==> src/rtl/dmem_access_ctrl.sv <==
// Data-memory access controller: holds the MEM stage while a load or store is in flight.
// Optional access timeout with a sticky bus_err is enabled by defining DMEM_TIMEOUT_EN.
module dmem_access_ctrl #(
  parameter int TIMEOUT = 16
) (
  input  logic        clk,
  input  logic        reset,
  input  logic        MemWriteM,
  input  logic [1:0]  ResultSrcM,
  input  logic [31:0] ALUResultM,
  input  logic [31:0] WriteDataM,
  input  logic        mem_ack,
  input  logic [31:0] mem_rdata,
  output logic        mem_req,
  output logic        mem_we,
  output logic [31:0] mem_addr,
  output logic [31:0] mem_wdata,
  output logic        StallM,
  output logic [31:0] ReadDataM,
  output logic        bus_err
);

  typedef enum logic [1:0] {
    IDLE   = 2'd0,
    ACCESS = 2'd1,
    DONE   = 2'd2
  } state_t;

  state_t      state_q, state_d;
  logic        mem_req_q, mem_req_d;
  logic        mem_we_q, mem_we_d;
  logic [31:0] mem_addr_q, mem_addr_d;
  logic [31:0] mem_wdata_q, mem_wdata_d;
  logic [31:0] rdata_q, rdata_d;
  logic        memop;
  logic        tmo_hit;

  assign memop = MemWriteM | (ResultSrcM == 2'b01);

  always_comb begin
    state_d     = state_q;
    mem_we_d    = mem_we_q;
    mem_addr_d  = mem_addr_q;
    mem_wdata_d = mem_wdata_q;
    rdata_d     = rdata_q;
    unique case (state_q)
      IDLE: begin
        if (memop) begin
          state_d     = ACCESS;
          mem_addr_d  = ALUResultM;
          mem_wdata_d = WriteDataM;
          mem_we_d    = MemWriteM;
        end
      end
      ACCESS: begin
        // An ack arriving on the last allowed cycle still completes normally.
        if (mem_ack) begin
          state_d = DONE;
          if (!mem_we_q) rdata_d = mem_rdata;
        end else if (tmo_hit) begin
          state_d = DONE;
          rdata_d = '0;
        end
      end
      DONE:    state_d = IDLE;
      default: state_d = IDLE;
    endcase
    mem_req_d = (state_d == ACCESS);
  end

  always_ff @(posedge clk or posedge reset) begin
    if (reset) begin
      state_q     <= IDLE;
      mem_req_q   <= 1'b0;
      mem_we_q    <= 1'b0;
      mem_addr_q  <= '0;
      mem_wdata_q <= '0;
      rdata_q     <= '0;
    end else begin
      state_q     <= state_d;
      mem_req_q   <= mem_req_d;
      mem_we_q    <= mem_we_d;
      mem_addr_q  <= mem_addr_d;
      mem_wdata_q <= mem_wdata_d;
      rdata_q     <= rdata_d;
    end
  end

`ifdef DMEM_TIMEOUT_EN
  logic [7:0] tmo_cnt_q, tmo_cnt_d;
  logic       bus_err_q, bus_err_d;

  assign tmo_hit = (tmo_cnt_q == 8'(TIMEOUT - 1));

  // Counter sits at zero outside ACCESS, so every access starts a fresh count.
  always_comb begin
    tmo_cnt_d = tmo_cnt_q;
    bus_err_d = bus_err_q;
    if (state_q != ACCESS) begin
      tmo_cnt_d = '0;
    end else if (!mem_ack) begin
      tmo_cnt_d = tmo_cnt_q + 8'd1;
      if (tmo_hit) bus_err_d = 1'b1;
    end
  end

  always_ff @(posedge clk or posedge reset) begin
    if (reset) begin
      tmo_cnt_q <= '0;
      bus_err_q <= 1'b0;
    end else begin
      tmo_cnt_q <= tmo_cnt_d;
      bus_err_q <= bus_err_d;
    end
  end

  assign bus_err = bus_err_q;
`else
  localparam int UNUSED_TIMEOUT = TIMEOUT;
  assign tmo_hit = 1'b0;
  assign bus_err = 1'b0;
`endif

  assign mem_req   = mem_req_q;
  assign mem_we    = mem_we_q;
  assign mem_addr  = mem_addr_q;
  assign mem_wdata = mem_wdata_q;
  assign ReadDataM = rdata_q;
  assign StallM    = ((state_q == IDLE) & memop) | (state_q == ACCESS);

endmodule

==> config.mk <==
export PLATFORM = ihp-sg13g2
export DESIGN_NAME = dmem_access_ctrl
export DESIGN_NICKNAME = d
export VERILOG_FILES = /design/src/rtl/dmem_access_ctrl.sv
export SDC_FILE = /design/constraint.sdc
export NUM_CORES = 1
export LEC_CHECK = 0
export BUFFER_PORTS_ARGS = -buffer_cell sg13g2_buf_2
export CAP_MARGIN = 25
export CORE_MARGIN = 22
export CORE_UTILIZATION = 52
export CTS_BUF_LIST = sg13g2_buf_2 sg13g2_buf_4 sg13g2_buf_8
export DETAILED_ROUTE_END_ITERATION = 8
export GPL_TIMING_DRIVEN = 1
export PLACE_DENSITY = 0.94
export SYNTH_ARGS = -nofsm -noshare
export SYNTH_HDL_FRONTEND = slang
export SYNTH_SLANG_ARGS = --single-unit
==> constraint.sdc <==
create_clock -name clk -period 4.4 [get_ports clk]
set_clock_uncertainty 0.1 [all_clocks]
set_input_delay 0.88 -clock clk [delete_from_list [all_inputs] [get_ports clk]]
set_output_delay 0.88 -clock clk [all_outputs]
set_load 0.005 [all_outputs]
After elaboration in Yosys (flattened, before gate mapping). Index checks and enable logic that the tools add are counted.

Bits in writable memories: 0. Output and inout bits: 100. Latch bits: 0. Input bits: 102. Logic and storage cells: 21. Memories kept: 0. Bits in registers: 100. ROM bits: 0.

Add/sub/neg operators: 0. Reduce and logical (&&, ||, !) cells: 3. Multiplexer cells: 5. Equality and inequality tests: 3. Magnitude comparators: 0. Bitwise logic cells: 4. Shift-type cells: 0. Divide/modulo/power cells: 0. $mul: 0.

Operators by type and width (number): 32-bit 2-to-1 mux (2); 2-bit by 1-bit equality test with 1-bit output (second input constant) (3); 2-bit 2-to-1 mux (2); 2-bit case mux with 2 select lines (1); 3-bit AND reduction (1); 2-bit logical NOT (1); 1-bit bitwise OR (2); 2-bit AND reduction (1); 1-bit AND (1); 1-bit NOT (1).

Logic depth before layout (Yosys ltp). Gate-level depths: netlist of the first run.

Word-level depth: 5. Gate-level depth with buffers: 5. Mapped depth without buffers: 3.

Least setup slack after synthesis of the first run. Ideal clock, no wire load.

Path kind: input -> output. Start: in ResultSrcM[0]. End: out StallM. Required time: 3.420 ns. Cell stages on the path: 3. Setup slack: 2.312 ns. Arrival: 1.108 ns. Buffers on the path: 0. Path through: nor2b_1 -> nor3_1 -> nor2_1.

Longest elaborated chain between the ends: 4.

Ends and longest elaborated chain: from (decl) (line 9) `input logic [1:0] ResultSrcM,`; 2-bit by 1-bit equality test with 1-bit output (line 38) `assign memop = MemWriteM | (ResultSrcM == 2'b01);`; 1-bit bitwise OR (line 38); 1-bit AND (line 129) `assign StallM = ((state_q == IDLE) & memop) | (state_q == ACCESS);`; 1-bit bitwise OR (line 129); to (decl) (line 18) `output logic StallM,`.

No other way between the ends.

Final worst setup path of the first run. Ends and elaborated chain as after synthesis.

==> impl_metrics.py, run 1 <==
metrics = {
    "global_routing": {
        "grt_start_max_net_pins": 17,
        "grt_pass1_wl_um": 23000,
        "grt.total_usage": 0.0839,
        "antenna_found_initial": 0,
        "overflow": 0,
        "grt_pass1_vias": 2834,
    },
    "synthesis": {
        "synthTopCellsByArea": "dfrbpq_1 70%, mux2_1 25%, buf_8 2.7%, nor2_1 0.31%, nor2b_1 0.26%",
        "ys_warn_count": 1,
        "ys_ff_latch": 99,
        "synthFlopType": "dfrbpq_1",
        "ys_top_cells_by_count": "99 x dfrbpq_1, 96 x mux2_1, 8 x buf_8",
        "synth_top_cell_by_area": "dfrbpq_1",
        "synthCells": 220,
        "yosysMostFrequentCell": "dfrbpq_1",
        "syn_area_um2": 6940,
        "syn_avg_cell_area_um2": 31.5,
        "synth_top_area_share": 0.699,
        "ys_types": 17,
        "ys_seq_area_frac": 0.699,
        "syn-num-nets": 322,
    },
    "setup_path": {
        "rrSetupSlack_ps": 2640,
        "timing.rr.end": "ReadDataM[10]",
        "crit_path_end_kind": "output port",
        "slowest_stage": "nor3_1",
        "path_class": "in2out",
        "critPathMaxStageDelay_ps": 120,
        "startpoint_type": "input pin",
        "critical_path_required_ps": 3420,
        "crit_fanout": 2,
        "worstReg2RegStart": "state_q[0]",
        "crit_arrival_ps": 1280,
        "cp.depth": 5,
        "worst_path_most_repeated_cell": "buf_2",
        "cp_cell_sequence": "buf_2 -> nor2b_1 -> nor3_1 -> nor2_1 -> buf_2",
        "cp-endpoint": "StallM",
        "cp-startpoint": "ResultSrcM[0]",
        "crit_family": "simple AND/OR/NAND/NOR gates",
        "reg2reg_depth": 7,
        "path_buf_inv": 2,
    },
    "cells_and_area": {
        "num_antenna_cells": 0,
        "final_cell_area_um2": 9200,
        "drive_gt1_frac": 0.466,
        "fin_nets": 559,
        "area_delta_synth_final_pct": 32.7,
        "n_fill_cell": 553,
    },
    "route": {
        "highest_layer": "Metal4",
        "wl_per_cell_um": 34.2,
        "drt-metal2-wl_um": 8980,
        "drt-initial-drc-count": 128,
        "vias": 2547,
        "metal4_wirelength_um": 51,
        "antenna_left": 0,
        "drcViolationCount": 0,
        "firstDrtPassIters": 4,
        "via_per_inst": 5.44,
        "wl_um": 16000,
        "wl_metal3_um": 6970,
    },
    "timing": {
        "fin_ws_ps": 2140,
        "hold_viol_final": 0,
        "fin_crit_ps": 2260,
        "drv_fanout": 1,
        "fmax_mhz": 443,
        "tightest_slew_ps": 376,
        "maxSlewViolCount": 0,
        "rsz0062_at_grt": "false",
        "maxSlewHeadroom": 0.850,
        "setup_tns_ps": 0,
        "setup_viol": 0,
        "fin_crit_sh": 0.513,
    },
    "clocking": {
        "cts_resized": 0,
        "ctsLongestPathBuffers": 2,
        "tritoncts": "done",
        "clk_pin_slew_ps": 30,
        "cts_root_buf": "buf_4",
        "ctsHoldBuffers": 0,
        "clk_latency_ps": 330,
        "cts.sinks": 99,
        "cts_setup_buffers": 0,
        "htreeDepth": 4,
        "cts_buffers": 17,
    },
    "placement": {
        "dp_hpwl_um": 13600,
        "io_buffers": 200,
        "place_ws_ps": 1850,
        "routabilityCongestion": 0.610,
        "placedInstanceArea_um2": 8740,
    },
    "status": {
        "violations": "fanout limit",
        "outcome": "finished, violations left",
    },
    "power_and_ir_drop": {
        "p_leak_nw": 318,
        "p_per_area_nw_per_um2": 359,
        "ir_drop_v": 0.00378,
    },
    "die": {
        "num_rows": 30,
        "ios": 202,
        "die_area_um2": 25400,
        "fp.coreArea_um2": 13100,
        "die_h_um": 159,
        "taps": 0,
        "start_util": 0.531,
        "die_x_um": 159,
    },
    "run": {
        "maxCapViolations": 0,
    },
    "min_path": {
        "hold_class": "reg2reg",
    },
}
## cells in the final DEF, fill, tap and decap left out
cell type and instances:
a21o_1 1, a21oi_1 1, and2_1 1, buf_1 29
buf_2 200, buf_4 1, buf_8 16, dfrbpq_1 99
inv_1 14, mux2_1 96, nand2_1 1, nor2_1 3
nor2b_1 2, nor3_1 1, nor3_2 1, o21ai_1 1
tielo 1
## area by class of cell
cell class	instances	area (um^2)	area share
Timing Repair Buffer	229	2020	0.220
Clock buffer	17	392	0.0426
Tie cell	1	7.26	0.000788
Inverter	1	5.44	0.000591
Sequential cell	99	4850	0.527
Multi-Input combinational cell	108	1850	0.201
Clock inverter	13	70.8	0.00769
## power by group
part,switching [mW],internal [mW]
sequential,0.152,1.82
clock,0.214,0.283
combinational,0.308,0.525
total,0.673,2.63
## worst min path at each step
stage                  start       endpoint  slack, ps  depth (start not counted)
2_1_floorplan     state_q[1]     state_q[1]        180                          1
3_3_place_gp   mem_wdata[21]  mem_wdata[21]        210                          1
3_5_place_dp    mem_addr[22]   mem_addr[22]        210                          1
4_1_cts         mem_addr[29]   mem_addr[29]        220                          1
5_1_grt        mem_wdata[20]  mem_wdata[20]        230                          1
6_report        mem_addr[26]   mem_addr[26]        220                          1
## worst reg2reg max path, stage delays in order (launching register included)
cell	delay (ps)
dfrbpq_1	220
nand2_1	100
nor3_2	160
buf_1	200
buf_1	180
buf_1	210
buf_1	260
mux2_1	220
## metal layers
layer,track usage,vias up
Metal3,0.132,13
Metal5,0,-
Metal4,0,0
Metal2,0.214,1193
Metal1,-,1341
## cells by family after synthesis
group,after synthesis,synth area share
other,1,0.00105
DFF,99,0.699
buffers and inverters,12,0.0324
AOI/OAI and AO/OA,3,0.00445
muxes,96,0.251
and+or+nand+nor,9,0.0118
## state kept, by name, indices dropped and copies added (netlist names)
signal / count
mem_we: 1
ReadDataM: 32
mem_wdata: 32
mem_addr: 32
state_q: 2
## through the flow
stage	std cells	hold WS [ps]	utilization	total power [mW]
6_report	468	216	0.705	3.30
5_1_grt	468	228	0.705	3.45
3_3_place_gp	438	208	0.669	2.80
4_1_cts	468	220	0.705	3.34
3_5_place_dp	438	209	0.669	2.84
2_1_floorplan	220	181	-	2.37
Power figures use the tool's default switching activity.
==> run 2, diff against run 1 <==
CORE_UTILIZATION = 48   (was 52)
PLACE_DENSITY = 0.88   (was 0.94)
clock period = 2.1 ns   (was 4.4 ns; I/O delays follow)
==> run 2 against run 1 <==
  * The flow still finishes with violations (fanout limit)
  * Clock power increased by 110%
  * Via count increased by 3.2%
  * Wire length increased by 1.7%
  * Critical path depth decreased by 2
  * Flip-flop and latch count unchanged
  * Power increased by 110%
  * Hold slack got worse by 44 ps
  * Sequential share of layout area decreased by 0.41 points
  * Largest cell class unchanged
  * Largest power group unchanged
==> impl_metrics.py, run 2 (synthesized netlist as in run 1, its figures left out) <==
metrics = {
    "global_routing": {
        "antenna_found_initial": 0,
        "grt.total_usage": 0.0814,
        "grt_start_max_net_pins": 17,
        "grt_pass1_vias": 2940,
        "grt_pass1_wl_um": 23200,
        "overflow": 0,
    },
    "timing": {
        "fin_crit_ps": 1370,
        "setup_viol": 0,
        "maxSlewHeadroom": 0.904,
        "fin_crit_sh": 0.651,
        "maxSlewViolCount": 0,
        "fmax_mhz": 732,
        "hold_viol_final": 0,
        "fin_ws_ps": 734,
        "tightest_slew_ps": 240,
        "drv_fanout": 1,
        "rsz0062_at_grt": "false",
        "setup_tns_ps": 0,
    },
    "cells_and_area": {
        "final_cell_mix": "202 x buf_2, 99 x dfrbpq_1, 96 x mux2_1",
        "layout_commonest_cell": "buf_2",
        "regArea_um2": 4850,
        "fin_nets": 565,
        "fin_util": 0.660,
        "drive_gt1_frac": 0.470,
        "area_delta_synth_final_pct": 33.7,
        "multi_input_area_um2": 1850,
        "num_antenna_cells": 0,
        "final_cell_area_um2": 9280,
        "n_fill_cell": 638,
    },
    "route": {
        "drt-initial-drc-count": 125,
        "drcViolationCount": 0,
        "firstDrtPassIters": 4,
        "via_per_inst": 5.55,
        "vias": 2629,
        "wl_per_cell_um": 34.3,
        "antenna_left": 0,
        "wl_um": 16300,
    },
    "clocking": {
        "cts_setup_buffers": 0,
        "ctsLongestPathBuffers": 2,
        "ctsHoldBuffers": 0,
        "htreeDepth": 4,
        "clk_pin_slew_ps": 40,
        "cts_buffers": 17,
        "clk_latency_ps": 330,
        "cts.sinks": 99,
        "cts_resized": 0,
        "cts_root_buf": "buf_4",
        "tritoncts": "done",
    },
    "setup_path": {
        "crit_arrival_ps": 850,
        "crit_path_end_kind": "output port",
        "critical_path_required_ps": 1580,
        "path_class": "reg2out",
        "worstReg2RegStart": "state_q[0]",
        "timing.rr.end": "ReadDataM[31]",
        "reg2reg_depth": 5,
        "rrSetupSlack_ps": 780,
        "crit_fanout": 5,
        "startpoint_type": "flop",
    },
    "placement": {
        "placedInstanceArea_um2": 8810,
        "dp_hpwl_um": 13800,
        "routabilityCongestion": 0.608,
        "io_buffers": 200,
        "place_ws_ps": 474,
    },
    "die": {
        "die_x_um": 164,
        "die_area_um2": 27000,
        "start_util": 0.493,
        "num_rows": 31,
        "die_h_um": 164,
        "taps": 0,
        "ios": 202,
        "fp.coreArea_um2": 14100,
    },
    "min_path": {
        "hp-start": "mem_rdata[9]",
        "min_to": "ReadDataM[9]",
        "holdPathStages": 2,
        "hold_class": "in2reg",
    },
    "power_and_ir_drop": {
        "p_clk_frac": 0.152,
        "p_leak_nw": 374,
        "power_mw": 6.96,
        "ir_drop_v": 0.0114,
        "p_per_area_nw_per_um2": 751,
        "p_seq_frac": 0.597,
        "p_sw_mw": 1.43,
        "comb_power_share": 0.252,
        "intPower_mw": 5.53,
        "swShare": 0.205,
    },
    "status": {
        "violations": "fanout limit",
        "outcome": "finished, violations left",
    },
    "run": {
        "maxCapViolations": 0,
    },
}
==> run 2: changes by cell type in the layout (fill, tap and decap cells not counted), sizes merged <==
cell,change
buf,+6
==> run 2: area by class of cell <==
type / instances / area share
flip-flops and latches: 99 / 0.523
inverters: 1 / 0.000782
repair buffers: 235 / 0.226
tie cells: 1 / 0.000782
clock buffers: 17 / 0.0422
clock inverters: 13 / 0.00763
multi-input cells: 108 / 0.200
==> run 2: metrics by stage <==
stage | hold slack [ps] | std cells
floorplan | 181 | 220
global placement | 205 | 444
detailed placement | 209 | 444
CTS | 157 | 474
global route | 144 | 474
finish | 172 | 474
==> run 2: power by group through the flow <==
stage | registers [mW] | logic, mW | clock network [mW]
global route | 4.23 | 1.90 | 1.14
CTS | 4.17 | 1.79 | 1.07
floorplan | 4.12 | 0.835 | 0
detailed placement | 4.18 | 1.79 | 0
global placement | 4.15 | 1.73 | 0
finish | 4.15 | 1.75 | 1.06
==> run 2: worst max-delay path, stage by stage (launching register included) <==
cell and delay (ps):
dfrbpq_1 210, nor3_1 150, nor2_1 60, buf_2 90
==> run 2: how the worst max path moves through the flow <==
stage                              from       endpoint  cells after the start
final                        state_q[0]         StallM                      3
after global routing         state_q[0]  ReadDataM[31]                      5
after CTS                    state_q[0]         StallM                      3
after detailed placement  ResultSrcM[0]   mem_addr[27]                      7
after global placement    ResultSrcM[0]   mem_addr[27]                      7
after floorplan                   reset   ReadDataM[0]                      1
==> run 2: metal layers <==
layer,up-vias,routed length (um),GRT usage,part of all wire
Metal2,1235,8820,0.211,0.54
Metal3,46,7160,0.124,0.44
Metal1,1348,-,-,-
Metal5,-,0,0,0
Metal4,0,295,0.000690,0.018
==> run 3, diff against run 2 <==
CORE_UTILIZATION = 43   (was 48)
PLACE_DENSITY = 0.84   (was 0.88)
clock period = 1.2 ns   (was 2.1 ns; I/O delays follow)
==> run 3 against run 2 <==
  * The flow still finishes with violations (fanout limit)
  * Final area is 19% higher
  * Critical path depth is 4 higher
  * Hold slack worse by 150 ps
  * Critical path type is now in2reg
  * Critical endpoint is now ReadDataM[25]
  * Largest power group unchanged
==> impl_metrics.py, run 3 (synthesized netlist as in run 1, its figures left out) <==
metrics = {
    "status": {
        "outcome": "finished, violations left",
        "violations": "fanout limit",
    },
    "setup_path": {
        "path_class": "in2reg",
        "slowest_stage": "dlygate4sd3_1",
        "rrSetupSlack_ps": 90,
        "cp.depth": 7,
        "path_buf_inv": 4,
        "startpoint_type": "input pin",
        "critPathMaxStageDelay_ps": 360,
        "critical_path_required_ps": 1310,
        "cp-endpoint": "ReadDataM[25]",
        "timing.rr.end": "mem_addr[23]",
        "crit_path_end_kind": "flop",
        "crit_family": "buffers and inverters",
        "crit_arrival_ps": 1300,
        "cp_cell_sequence": "dlygate4sd3_1 -> buf_2 -> nand2_1 -> nor3_2 -> buf_8 -> buf_4 -> mux2_1",
        "cp-startpoint": "mem_ack",
        "crit_fanout": 8,
        "worstReg2RegStart": "state_q[1]",
        "reg2reg_depth": 5,
    },
    "global_routing": {
        "antenna_found_initial": 0,
        "grt_pass1_wl_um": 27500,
        "grt_pass1_vias": 3373,
        "overflow": 0,
        "grt_start_max_net_pins": 17,
        "grt.total_usage": 0.0876,
    },
    "power_and_ir_drop": {
        "p_per_area_nw_per_um2": 1140,
        "p_leak_nw": 421,
        "ir_drop_v": 0.0164,
    },
    "timing": {
        "fin_ws_ps": 12.9,
        "setup_viol": 0,
        "fin_crit_sh": 0.989,
        "fin_crit_ps": 1190,
        "fmax_mhz": 842,
        "tightest_slew_ps": 226,
        "maxSlewViolCount": 0,
        "drv_fanout": 1,
        "maxSlewHeadroom": 0.910,
        "rsz0062_at_grt": "false",
        "hold_viol_final": 0,
    },
    "route": {
        "highest_layer": "Metal4",
        "drcViolationCount": 0,
        "wl_metal3_um": 7680,
        "wl_um": 19600,
        "drt-initial-drc-count": 149,
        "metal4_wirelength_um": 215,
        "antenna_left": 0,
        "vias": 3113,
        "wl_per_cell_um": 34.3,
        "via_per_inst": 5.44,
        "drt-metal2-wl_um": 11800,
        "firstDrtPassIters": 4,
    },
    "die": {
        "die_x_um": 171,
        "num_rows": 33,
        "fp.coreArea_um2": 15800,
        "die_area_um2": 29200,
        "die_h_um": 171,
        "start_util": 0.439,
        "taps": 0,
        "ios": 202,
    },
    "cells_and_area": {
        "layout_commonest_cell": "buf_2",
        "n_fill_cell": 615,
        "drive_gt1_frac": 0.416,
        "regArea_um2": 4850,
        "final_cell_area_um2": 11000,
        "area_delta_synth_final_pct": 58.9,
        "multi_input_area_um2": 1860,
        "final_cell_mix": "208 x buf_2, 99 x dfrbpq_1, 96 x mux2_1, 96 x dlygate4sd3_1, 23 x buf_8",
        "num_antenna_cells": 0,
        "fin_nets": 663,
    },
    "min_path": {
        "hold_class": "in2reg",
        "hp-start": "WriteDataM[3]",
    },
    "clocking": {
        "htreeDepth": 4,
        "cts_root_buf": "buf_4",
        "clk_pin_slew_ps": 40,
        "cts_buffers": 17,
        "clk_latency_ps": 330,
        "ctsLongestPathBuffers": 2,
        "tritoncts": "done",
        "cts.sinks": 99,
        "cts_setup_buffers": 0,
    },
    "placement": {
        "placedInstanceArea_um2": 8980,
        "io_buffers": 200,
        "dp_hpwl_um": 13700,
        "place_ws_ps": -38.8,
        "routabilityCongestion": 0.599,
    },
    "run": {
        "maxCapViolations": 0,
    },
}
run 3: power by group:
group / switching [mW] / internal [mW]
Clock: 0.811 / 1.04
Sequential: 0.600 / 6.68
Combinational: 1.24 / 2.24
Total: 2.65 / 9.96
run 3: how the worst min path moves through the flow:
| stage | endpoint | slack, ps | cells past startpoint |
|---|---|---|---|
| CTS | mem_wdata[13] | 1 | 2 |
| global route | mem_wdata[3] | 9 | 2 |
| detailed placement | mem_wdata[8] | 210 | 1 |
| floorplan | state_q[1] | 180 | 1 |
| finish | mem_wdata[3] | 20 | 2 |
| global placement | state_q[1] | 200 | 1 |
run 3: repair_timing:
item	CTS	global route
resized for setup	0	2
hold endpoints to repair	87	9
hold buffers	87	9
setup endpoints to repair	0	5
run 3: per-stage QoR:
step | hold WS, ps | setup TNS, ps | cells | power, mW | util
after global routing | 8.93 | 0 | 572 | 13.2 | 0.697
after CTS | 1.42 | 0 | 563 | 12.6 | 0.688
after floorplan | 181 | 0 | 220 | 8.67 | -
final | 18.8 | 0 | 572 | 12.6 | 0.697
after detailed placement | 209 | -433 | 446 | 10.6 | 0.568
after global placement | 204 | -294 | 446 | 10.4 | 0.568
run 3: layout make-up:
type,instances,area share
Sequential cell,99,0.440
Timing Repair Buffer,333,0.348
Multi-Input combinational cell,108,0.169
Clock buffer,17,0.0355
Clock inverter,13,0.00642
Inverter,1,0.000987
Tie cell,1,0.000658
run 3: per-layer routing:
| metal | global-route usage | vias up |
|---|---|---|
| Metal1 | - | 1553 |
| Metal2 | 0.238 | 1522 |
| Metal5 | 0 | - |
| Metal4 | 0.00188 | 0 |
| Metal3 | 0.125 | 38 |
